===== src/rtl/hero_write_arb_pkg.sv =====
// hero_write_arb_pkg: shared types and constants for the hero write arbiter
package hero_write_arb_pkg;
  localparam int HERO_WIDTH = 36;
  localparam int HERO_ARB_TXN_COUNT_WIDTH = 16;
  typedef enum logic [1:0] {
    CYCLE_TYPE_IDLE  = 2'd0,
    CYCLE_TYPE_VALID = 2'd1,
    CYCLE_TYPE_DONE  = 2'd2,
    CYCLE_TYPE_RSVD  = 2'd3
  } cycle_type_e;
  typedef enum logic {ARB_OPEN = 1'b0, ARB_LOCKED = 1'b1} hero_arb_state_e;
  typedef struct packed {
    cycle_type_e             cycle_type;
    logic [HERO_WIDTH-1:0]   wdat;
  } hero_arb_beat_t;
endpackage


===== src/rtl/hero_write_arb_fifo.sv =====
// hero_write_arb_fifo: synchronous FIFO, registered write, combinational head read
module hero_write_arb_fifo
  import hero_write_arb_pkg::*;
#(
  parameter int WIDTH = HERO_WIDTH + 2,
  parameter int DEPTH = 4
) (
  input  logic             clk,
  input  logic             rst,
  input  logic             i_push,
  input  logic [WIDTH-1:0] i_data,
  input  logic             i_pop,
  output logic [WIDTH-1:0] o_data,
  output logic             o_empty,
  output logic             o_full
);
  localparam int AW = $clog2(DEPTH);
  logic [AW:0]      r_wp, r_rp;
  logic [WIDTH-1:0] r_mem [DEPTH];
  // extra pointer MSB separates full from empty when the index bits match
  assign o_empty = r_wp == r_rp;
  assign o_full  = (r_wp[AW] != r_rp[AW]) && (r_wp[AW-1:0] == r_rp[AW-1:0]);
  assign o_data  = r_mem[r_rp[AW-1:0]];
  always_ff @(posedge clk) begin
    if (rst) begin
      r_wp <= '0;
      r_rp <= '0;
    end else begin
      if (i_push && !o_full) r_wp <= r_wp + 1'b1;
      if (i_pop && !o_empty) r_rp <= r_rp + 1'b1;
    end
  end
  always_ff @(posedge clk)
    if (i_push && !o_full) r_mem[r_wp[AW-1:0]] <= i_data;
endmodule


===== src/rtl/hero_write_arb.sv =====
// hero_write_arb: per-channel FIFOs merged onto one hero write bus, round-robin per transaction
// Optional per-channel DONE counters with HERO_WRITE_ARB_STATS_EN.
module hero_write_arb
  import hero_write_arb_pkg::*;
#(
  parameter int NUM_CH     = 4,
  parameter int DATA_WIDTH = HERO_WIDTH,
  parameter int FIFO_DEPTH = 4,
  localparam int CW        = $clog2(NUM_CH)
) (
  input  logic                                 clk,
  input  logic                                 rst,
  input  logic [NUM_CH-1:0]                    in_valid,
  output logic [NUM_CH-1:0]                    in_ready,
  input  logic [NUM_CH-1:0][1:0]               in_cycle_type,
  input  logic [NUM_CH-1:0][DATA_WIDTH-1:0]    in_wdat,
  output logic                                 out_valid,
  input  logic                                 out_ready,
  output logic [1:0]                           out_cycle_type,
  output logic [DATA_WIDTH-1:0]                out_wdat,
  output logic [CW-1:0]                        out_ch,
`ifdef HERO_WRITE_ARB_STATS_EN
  input  logic                                 stats_clr,
  output logic [NUM_CH-1:0][HERO_ARB_TXN_COUNT_WIDTH-1:0] txn_count,
`endif
  output logic [NUM_CH-1:0]                    err_idle
);
  logic [NUM_CH-1:0]                    w_empty, w_full, w_push, w_pop, w_idle;
  logic [NUM_CH-1:0][DATA_WIDTH+1:0]    w_head;
  logic [1:0]                           w_hct;
  logic [DATA_WIDTH-1:0]                w_hdat;
  logic [CW-1:0]                        w_pick, w_idx, w_sel;
  logic [CW-1:0]                        r_rr, r_lock_ch, r_hold_ch;
  logic                                 r_hold, w_acc, w_done;
  hero_arb_state_e                      r_state;
  logic [NUM_CH-1:0]                    r_err_idle;
  for (genvar i = 0; i < NUM_CH; i++) begin : g_ch
    assign in_ready[i] = !rst && !w_full[i];
    assign w_push[i]   = in_valid[i] && in_ready[i] &&
                         (in_cycle_type[i] == CYCLE_TYPE_VALID || in_cycle_type[i] == CYCLE_TYPE_DONE);
    assign w_idle[i]   = in_valid[i] && in_ready[i] && in_cycle_type[i] == CYCLE_TYPE_IDLE;
    assign w_pop[i]    = w_acc && w_sel == CW'(i);
    hero_write_arb_fifo #(.WIDTH(DATA_WIDTH + 2), .DEPTH(FIFO_DEPTH)) u_fifo (
      .clk(clk), .rst(rst),
      .i_push(w_push[i]), .i_data({in_cycle_type[i], in_wdat[i]}),
      .i_pop(w_pop[i]), .o_data(w_head[i]),
      .o_empty(w_empty[i]), .o_full(w_full[i])
    );
  end
  // descending scan so the nearest non-empty channel at or after r_rr wins
  always_comb begin
    w_pick = r_rr;
    w_idx  = '0;
    for (int k = NUM_CH - 1; k >= 0; k--) begin
      w_idx = CW'((int'(r_rr) + k) % NUM_CH);
      if (!w_empty[w_idx]) w_pick = w_idx;
    end
  end
  // r_hold pins an unaccepted beat so a newly filled channel cannot steal the bus
  assign w_sel            = (r_state == ARB_LOCKED) ? r_lock_ch : r_hold ? r_hold_ch : w_pick;
  assign {w_hct, w_hdat}  = w_head[w_sel];
  assign out_valid        = !w_empty[w_sel];
  assign out_cycle_type   = out_valid ? w_hct : CYCLE_TYPE_IDLE;
  assign out_wdat         = out_valid ? w_hdat : '0;
  assign out_ch           = out_valid ? w_sel : '0;
  assign w_acc            = out_valid && out_ready;
  assign w_done           = w_acc && w_hct == CYCLE_TYPE_DONE;
  assign err_idle         = r_err_idle;
  always_ff @(posedge clk) begin
    if (rst) begin
      r_state    <= ARB_OPEN;
      r_rr       <= '0;
      r_lock_ch  <= '0;
      r_hold     <= 1'b0;
      r_hold_ch  <= '0;
      r_err_idle <= '0;
    end else begin
      r_hold     <= out_valid && !out_ready && r_state == ARB_OPEN;
      r_hold_ch  <= w_sel;
      r_err_idle <= r_err_idle | w_idle;
      if (w_acc && r_state == ARB_OPEN && w_hct == CYCLE_TYPE_VALID) begin
        r_state   <= ARB_LOCKED;
        r_lock_ch <= w_sel;
      end
      if (w_done) begin
        r_state <= ARB_OPEN;
        r_rr    <= (w_sel == CW'(NUM_CH - 1)) ? '0 : w_sel + 1'b1;
      end
    end
  end
`ifdef HERO_WRITE_ARB_STATS_EN
  logic [NUM_CH-1:0][HERO_ARB_TXN_COUNT_WIDTH-1:0] r_txn;
  always_ff @(posedge clk) begin
    if (rst || stats_clr) r_txn <= '0;
    else if (w_done && r_txn[w_sel] != '1) r_txn[w_sel] <= r_txn[w_sel] + 1'b1;
  end
  assign txn_count = r_txn;
`endif
endmodule


===== config.mk =====
export PLATFORM = ihp-sg13g2
export DESIGN_NAME = hero_write_arb
export DESIGN_NICKNAME = d
export VERILOG_FILES = /design/src/rtl/hero_write_arb_pkg.sv /design/src/rtl/hero_write_arb_fifo.sv /design/src/rtl/hero_write_arb.sv
export SDC_FILE = /design/constraint.sdc
export NUM_CORES = 1
export LEC_CHECK = 0
export ABC_AREA = 1
export BUFFER_PORTS_ARGS = -buffer_cell sg13g2_buf_2
export CORE_UTILIZATION = 50
export DETAILED_ROUTE_END_ITERATION = 8
export PLACE_DENSITY = 0.66
export SLEW_MARGIN = 20
export SYNTH_ARGS = -nofsm -noshare
export SYNTH_HDL_FRONTEND = slang
export SYNTH_SLANG_ARGS = --single-unit

===== constraint.sdc =====
create_clock -name clk -period 2.9 [get_ports clk]
set_input_delay 0 -clock clk [delete_from_list [all_inputs] [get_ports clk]]
set_output_delay 0 -clock clk [all_outputs]
set_load 0.02 [all_outputs]

==> flow_summary.ini, run 1 <==
[power_and_ir_drop]
vdd_drop_max_mv = 18.65
power.total_w = 0.02976
power_density_nw_per_um2 = 420.2
leakage_nw = 2871

[worst_setup_path]
crit_family = simple AND/OR/NAND/NOR gates
crit_chain = xnor2_1 > nand3_1 > buf_4 > nand2_1 > nand2_2 > inv_2 > nand2_2 > nand2_2 > nand2_2 > nand2_2 > nand2_1 > nand2_1 > nand3_1 > a21oi_2 > nor2_2 > inv_2 > buf_2 > buf_2 > buf_1 > a221oi_1 > nor4_1 > nor2_1 > buf_2
start_kind = register
path_class = register to output port
crit_path_end_kind = output port
critPathMaxStageDelay_ps = 230
cp.buffers_inverters = 7
critPathSlowestCell = dfrbpq_1
path_max_fanout = 8
required_ps = 2900
crit_arrival_ps = 2680
cp_common_cell = nand2_2

[sta]
min_period_ps = 2676
relSlewSlack_pct = 79.30
fin_worst_skew_ps = 12.55
setup-violations-final = 0
maxSlewViolCount = 0
finalCritPeriodShare_pct = 92.29
tightest_slew_ps = 519.1
fmax_ghz = 0.3737
drv_fanout = 1
finalHoldViolCount = 0

[placed_design]
place.gp.congestion = 0.5184
io_buffers = 207
dp_hpwl_um = 99990
dpl-instance-area_um2 = 62920

[floorplan]
fp-row-count = 87
core_area_um2 = 109600
die_x_um = 368.5
ioPinCount = 208
start_util_pct = 50.77
die_y_um = 368.5
tap_cells = 0
fp.dieArea_um2 = 135800

[final_layout]
synthToLayoutAreaGrowth_pct = 27.33
final_cell_mix = 652 x dfrbpq_1, 652 x tiehi, 627 x a21oi_1
diodes = 0
final_layout_size_suffix_gt1_share_pct = 9.047
nets = 4866
nFillCells = 5437
final_area_um2 = 70820

[drt]
vias = 26871
wl_per_cell_um = 27.08
via_per_inst = 5.693
first_pass_iters = 4
drc = 0
drt_iter0_markers = 1581
drt-total-wl_um = 127800
antenna_left = 0

[cts]
cts_tree = built
ctsRootBufferMaster = buf_16
cts_buffers = 99
path_clk_slew_ps = 20
clkLatencyLatePin_ps = 350
cts_max_path_buffers = 3
cts_num_sinks = 652
htree_levels = 4

[global_routing]
grt_antenna_before_repair = 0
grt_max_degree = 17
grt_remaining_overflow = 0
grt_pass1_vias = 27119
grt_pass1_wl_um = 191100
track_usage_pct = 12.03

[outcome]
violations = max-fanout violations
status = finished with violations

[logic_synthesis]
yosysWarnings = 1
synth_cells = 3475
synth.avg_cell_area_um2 = 16.01
netlist_area_um2 = 55620
yosysSeqAreaShare_pct = 57.43
ys_seq_elements = 652
ys_types = 30

[min_path]
hp-class = input port to register

[flow_run]
drv_cap = 0
## worst min-delay path: cells and delay by family
kind,cells,cell delay (ps)
buffers and inverters,2,120
and+or+nand+nor,4,280
## worst paths after layout
kind / startpoint / end / slack, ps / cells past startpoint
max: g_ch[0].u_fifo.r_wp[1] / out_wdat[20] / 220 / 23
min: in_valid[1] / g_ch[1].u_fifo.r_wp[0] / 100 / 6
max reg2reg: g_ch[0].u_fifo.r_wp[1] / r_lock_ch[1] / 520 / 23
min reg2reg: g_ch[2].u_fifo.r_mem[2][23] / g_ch[2].u_fifo.r_mem[2][23] / 280 / 2
## cell type report
cell class | instances | area (um2) | area share [%]
Clock buffer | 113 | 5126 | 7.237
Clock inverter | 1 | 10.89 | 0.01537
Inverter | 228 | 1270 | 1.793
Multi-Input combinational cell | 2308 | 20200 | 28.53
Sequential cell | 652 | 31940 | 45.10
Tie cell | 652 | 4732 | 6.682
Timing Repair Buffer | 766 | 7539 | 10.64
## state kept, by name, indices dropped and copies added, names as in the netlist, named ones only
| signal | count |
|---|---|
| g_ch.u_fifo.r_mem | 608 |
| r_hold_ch | 2 |
| g_ch.u_fifo.r_rp | 12 |
| r_hold | 1 |
| r_rr | 2 |
| g_ch.u_fifo.r_wp | 12 |
| r_state | 1 |
| r_lock_ch | 2 |
| err_idle | 4 |
## where the power goes
group / internal, W / switching (W) / total, W
combinational: 0.00214 / 0.00433 / 0.00647
clock: 0.00565 / 0.00278 / 0.00843
sequential: 0.0143 / 0.000593 / 0.0149
## repair_timing
item | 4_1_cts | 5_1_grt
setup buffers | 0 | 7
resized for setup | 2 | 23
endpoints found under the hold margin | 614 | 0
hold buffers | 159 | 0
setup endpoints to repair | 3 | 35
pin swaps | 0 | 6
## synthesized netlist by cell type
library cell	instances	area share [%]
a22oi_1	40	0.78
nand2b_1	7	0.11
xor2_1	5	0.13
inv_4	2	0.039
inv_1	220	2.2
nand2_1	622	8.1
inv_2	6	0.078
nand3_1	21	0.34
buf_1	264	3.4
tiehi	1	0.013
o21ai_1	359	5.9
xnor2_1	16	0.42
a21oi_2	3	0.078
buf_2	6	0.098
nor2_2	12	0.23
nand3b_1	2	0.046
nor2_1	365	4.8
buf_8	9	0.38
nor2b_1	20	0.33
nor3_1	22	0.36
nand2_2	26	0.51
a21o_1	23	0.53
buf_4	7	0.18
mux2_1	1	0.033
a221oi_1	100	2.6
nor4_1	26	0.51
a21oi_1	630	10
and2_1	4	0.065
dfrbpq_1	652	57
nor2b_2	4	0.091
## through the flow
stage / hold slack (ps) / util [%] / std cells / setup TNS [ps] / worst slack [ps]
after CTS: 46.22 / 64.50 / 4713 / 0 / 66.35
after global routing: 87.40 / 64.65 / 4720 / -158.3 / -23.48
final: 98.43 / 64.65 / 4720 / 0 / 223.7
after floorplan: 60.13 / - / 4126 / 0 / 879.9
after detailed placement: 172.9 / 57.43 / 4440 / 0 / 408.5
after global placement: 168.7 / 57.43 / 4440 / 0 / 458.9
## metal layers
| layer | up-vias | wire length, um | GRT usage (%) |
|---|---|---|---|
| Metal4 | 6 | 3985 | 0.2846 |
| Metal5 | - | 220 | 0.09737 |
| Metal2 | 12316 | 65380 | 28.70 |
| Metal3 | 560 | 58210 | 19.85 |
| Metal1 | 13989 | - | - |
## cells by family after synthesis
kind of cell           Yosys count  synth area share (%)
AO/OA/AOI/OAI                 1155                 20.13
AND/OR/NAND/NOR               1131                 15.48
flip-flops                     652                 57.43
buffers and inverters          514                 6.378
XOR/XNOR                        21                0.5480
multiplexers                     1               0.03262
other                            1               0.01305
(Power assumes the default switching activity.)
==> run 2: changes to the inputs <==
--- a/config.mk
+++ b/config.mk
@@ -7,3 +7,3 @@
 export LEC_CHECK = 0
-export ABC_AREA = 1
+export ABC_AREA = 0
 export BUFFER_PORTS_ARGS = -buffer_cell sg13g2_buf_2
--- a/constraint.sdc
+++ b/constraint.sdc
@@ -3,2 +3,2 @@
 set_output_delay 0 -clock clk [all_outputs]
-set_load 0.02 [all_outputs]
+set_load 0.1 [all_outputs]
==> flow_summary.ini, run 2 <==
[outcome]
status = finished with violations
violations = max-fanout violations

[final_layout]
final_cell_mix = 652 x dfrbpq_1, 652 x tiehi, 608 x mux2_1
diodes = 0
final_layout_size_suffix_gt1_share_pct = 12.53
largest_reg_flops = 608
nFillCells = 4650
nets = 3170
synthToLayoutAreaGrowth_pct = 29.01

[logic_synthesis]
synth_area_leader_cell = dfrbpq_1
synth.avg_cell_area_um2 = 28.93
ys_types = 33
synth-main-ff-cell = dfrbpq_1
yosys-top-cells-area = dfrbpq_1 59%, mux2_1 20%, mux4_1 13%, buf_1 1.3%, nor2_1 0.83%
netlist_area_um2 = 54010
synth.most_common_cell = dfrbpq_1
synth_cells = 1867
synth_top_cells_by_count = 652 x dfrbpq_1, 608 x mux2_1, 188 x mux4_1, 96 x buf_1, 62 x nor2_1
synth.top_cell.area_share_pct = 59.14
yosysSeqAreaShare_pct = 59.14
ys_seq_elements = 652
yosysWarnings = 1

[placed_design]
place.gp.congestion = 0.4988
dp_hpwl_um = 79830
io_buffers = 207

[drt]
drt-total-wl_um = 104100
first_pass_iters = 4
wl_per_cell_um = 34.43
drc = 0
vias = 17550
via_per_inst = 5.804
antenna_left = 0
drt_iter0_markers = 658

[floorplan]
die_x_um = 363.7
ioPinCount = 208
fp-row-count = 86
tap_cells = 0
core_area_um2 = 106700
start_util_pct = 50.60
die_y_um = 363.7
fp.dieArea_um2 = 132200

[worst_setup_path]
path_class = register to output port
crit_family = buffers and inverters
crit_path_end_kind = output port
critPathSlowestCell = mux4_1
required_ps = 2900
crit_arrival_ps = 2660
crit_chain = xor2_1 > or3_1 > nor2_2 > o21ai_1 > a21o_1 > a221oi_1 > buf_1 > buf_4 > buf_4 > buf_1 > mux4_1 > and2_1 > buf_16
path_max_fanout = 8
start_kind = register
cp.buffers_inverters = 5
critPathMaxStageDelay_ps = 260

[sta]
fin_worst_skew_ps = 7.616
drv_fanout = 1
rsz0062_at_grt = no
fmax_ghz = 0.3765
finalCritPeriodShare_pct = 91.59
min_period_ps = 2656
fin_tns_setup_ps = 0
finalHoldViolCount = 0
maxSlewViolCount = 0
relSlewSlack_pct = 72.65
setup-violations-final = 0
tightest_slew_ps = 685.9

[global_routing]
grt_antenna_before_repair = 0
grt_max_degree = 17
grt_remaining_overflow = 0
grt_pass1_vias = 19943
grt_pass1_wl_um = 155200
track_usage_pct = 10.23

[power_and_ir_drop]
vdd_drop_max_mv = 7.593
power_density_nw_per_um2 = 389.0
leakage_nw = 2901
power.total_w = 0.02710

[flow_run]
drv_cap = 0

[cts]
cts_tree = built
cts_num_sinks = 652
clkLatencyLatePin_ps = 350
cts_buffers = 99
cts_max_path_buffers = 3
htree_levels = 4
path_clk_slew_ps = 30
ctsRootBufferMaster = buf_16

[min_path]
hp-class = input port to register
==> run 2: changes by cell type in the layout (fill, tap and decap cells not counted), sizes merged, moves of 37 or more <==
cell,before,now
a21oi,633,15
a221oi,100,2
a22oi,40,0
and2,4,41
buf,720,507
inv,229,14
mux2,1,609
mux4,0,188
nand2,648,21
nor2,377,63
o21ai,359,12
==> run 2: metrics by stage <==
stage               hold slack, ps  cell area (um2)  worst slack, ps  cells  utilization, %
floorplan                    129.2            58730            561.4   2518               -
global placement             207.6            61920            454.8   2751           58.02
detailed placement           211.3            61920            398.7   2751           58.02
CTS                          8.092            69650            35.62   3023           65.26
global route                 33.91            69670            12.65   3024           65.28
finish                       36.09            69670            243.9   3024           65.28
==> run 2: worst paths after layout <==
check	depth (start not counted)	start	to	slack (ps)
setup / recovery	13	g_ch[3].u_fifo.r_wp[1]	out_wdat[23]	240
hold / removal	5	in_valid[0]	err_idle[0]	40
setup reg to reg	11	g_ch[3].u_fifo.r_wp[1]	r_lock_ch[0]	570
hold reg to reg	2	g_ch[1].u_fifo.r_mem[3][36]	g_ch[1].u_fifo.r_mem[3][36]	280
==> run 2: logic make-up after synthesis <==
family,synth area share (%)
compound gates,0.5409
simple gates,2.715
buf+inv,2.758
other cells,0.01344
xor+xnor,1.102
mux,33.73
flops,59.14
==> run 2: routing by layer <==
layer   wire length (um)  GRT usage, %  up-vias
Metal1                 -             -     9265
Metal2             57140         25.46     8165
Metal3             45760         16.28      118
Metal4              1208       0.01591        2
Metal5                 7             0        -
==> run 2: final cells by class <==
class / count / area, um2 / share of cell area (%)
inverter: 13 / 76.20 / 0.1094
tie: 652 / 4732 / 6.792
clock buffer: 113 / 5126 / 7.357
sequential: 652 / 31940 / 45.84
multi-input combinational: 1041 / 20570 / 29.52
timing repair buffer: 552 / 7218 / 10.36
clock inverter: 1 / 10.89 / 0.01563
==> run 2: repair_timing <==
item	CTS	global route
hold buffers	158	0
setup buffers	0	1
endpoints found under the setup margin	6	22
gates resized for setup	2	5
hold endpoints to repair	619	0
pin swaps	0	1
==> run 2: power by group <==
part	switching (W)	internal [W]	total (W)
Clock	0.00277	0.00565	0.00842
Combinational	0.00193	0.00239	0.00433
Sequential	0.000441	0.0139	0.0144
==> run 2: worst min-delay path, cell delays in order <==
cell     delay [ps]
buf_2            80
nand2_1          70
nor3_1           90
nor2_1           70
nor2_1           40
==> run 3: changes to the inputs <==
CORE_ASPECT_RATIO = 0.9   (was unset)
==> flow_summary.ini, run 3 (synthesis results as in run 2) <==
[outcome]
status = finished with violations
violations = max-fanout violations

[global_routing]
grt_remaining_overflow = 0
grt_pass1_vias = 19966
grt_pass1_wl_um = 156000
grt_antenna_before_repair = 0
grt_max_degree = 17
track_usage_pct = 10.26

[final_layout]
final_layout_size_suffix_gt1_share_pct = 12.89
synthToLayoutAreaGrowth_pct = 28.93
layoutNonFillerInstCount = 3003
largest_reg_flops = 608
diodes = 0
nets = 3149
utilization_pct = 64.91
final_area_um2 = 69630
final_cell_mix = 652 x dfrbpq_1, 652 x tiehi, 608 x mux2_1

[sta]
tightest_slew_ps = 768.0
fin_worst_skew_ps = 8.280
fmax_ghz = 0.3708
drv_fanout = 1
min_period_ps = 2697
rsz0062_at_grt = no
fin_tns_setup_ps = 0
finalHoldViolCount = 0
setup-violations-final = 0
finalCritPeriodShare_pct = 92.99
fin_ws_ps = 203.2
relSlewSlack_pct = 69.37
maxSlewViolCount = 0

[cts]
cts_max_path_buffers = 3
ctsRootBufferMaster = buf_16
cts_tree = built
htree_levels = 4
cts_num_sinks = 652
clkLatencyLatePin_ps = 350
cts_buffers = 99
path_clk_slew_ps = 20

[worst_setup_path]
start_kind = register
crit_chain = xor2_1 > or3_1 > a21oi_1 > o21ai_1 > a221oi_1 > buf_2 > buf_1 > buf_2 > mux4_1 > nor2_1 > buf_2
path_class = register to output port
crit_arrival_ps = 2700
critPathMaxStageDelay_ps = 280
crit_path_end_kind = output port
crit_family = buffers and inverters
path_max_fanout = 8
critPathSlowestCell = buf_2
cp_common_cell = buf_2
cp.buffers_inverters = 4
required_ps = 2900

[power_and_ir_drop]
power_density_nw_per_um2 = 389.7
intPower_w = 0.02201
p_comb_share_pct = 16.0
p_sw_w = 0.005129
seq_power_share_pct = 52.9
clkPwrFrac_pct = 31.1
p_sw_share_pct = 18.90
vdd_drop_max_mv = 9.085
leakage_nw = 2942

[floorplan]
start_util_pct = 50.35
ioPinCount = 208
die_x_um = 381.4
core_area_um2 = 107300
die_y_um = 346.8
fp.dieArea_um2 = 132300
fp-row-count = 82
tap_cells = 0

[placed_design]
dpl-instance-area_um2 = 61850
dp_hpwl_um = 79700
place.gp.congestion = 0.4744
io_buffers = 207
dp_cells = 2727
preCtsSetupSlack_ps = 201.2

[drt]
route.metal4.wl_um = 1691
drc = 0
vias = 17695
drt_iter0_markers = 857
wl_metal2_um = 59700
antenna_left = 0
wl_metal3_um = 44040
first_pass_iters = 5
via_per_inst = 5.892
drt-total-wl_um = 105400
wl_per_cell_um = 35.11

[min_path]
hp-class = input port to register

[flow_run]
drv_cap = 0
-- run 3: cell type report --
class | instances | area (um2)
Fill cell | 4681 | 37640
Sequential cell | 652 | 31940
Multi-Input combinational cell | 1041 | 20570
Timing Repair Buffer | 531 | 7174
Clock buffer | 113 | 5126
Tie cell | 652 | 4732
Inverter | 13 | 76.20
Clock inverter | 1 | 10.89
-- run 3: timing repair --
action,4_1_cts,5_1_grt
pin swaps,1,1
endpoints found under the hold margin,615,0
setup buffers,3,2
hold buffers,157,0
gates resized for setup,2,12
setup endpoints to repair,22,27
-- run 3: power groups by stage --
stage          registers (W)  logic (W)  clock network [W]
2_1_floorplan         0.0143    0.00287                  0
3_3_place_gp          0.0144    0.00415                  0
3_5_place_dp          0.0145    0.00418                  0
4_1_cts               0.0144    0.00436            0.00848
5_1_grt               0.0144    0.00462            0.00880
6_report              0.0144    0.00435            0.00843
-- run 3: final timing paths --
kind / startpoint / end / slack (ps) / depth (start not counted)
setup / recovery: g_ch[2].u_fifo.r_wp[1] / out_cycle_type[1] / 200 / 11
hold reg to reg: g_ch[3].u_fifo.r_mem[3][36] / g_ch[3].u_fifo.r_mem[3][36] / 290 / 2
hold / removal: in_valid[2] / g_ch[2].u_fifo.r_wp[0] / 50 / 5
setup reg to reg: g_ch[2].u_fifo.r_wp[1] / g_ch[2].u_fifo.r_mem[1][30] / 390 / 9
-- run 3: per-layer routing --
metal / vias up / track usage, % / part of all wire [%]
Metal1: 9210 / - / -
Metal2: 8314 / 25.78 / 57
Metal3: 169 / 15.87 / 42
Metal4: 2 / 0.2434 / 1.6
Metal5: - / 0 / 0.00095
-- run 3: per-stage QoR --
step                      hold WS, ps  total power, W
after detailed placement        216.3         0.01864
after global routing            24.54         0.02787
after floorplan                 129.2         0.01715
after global placement          214.8         0.01855
final                           51.98         0.02714
after CTS                       1.152         0.02720
-- run 3: tightest hold or removal path, delay by kind of cell --
kind	cells	cell delay, ps
AND/OR/NAND/NOR	3	230
buffers and inverters	1	60
XOR/XNOR	1	80
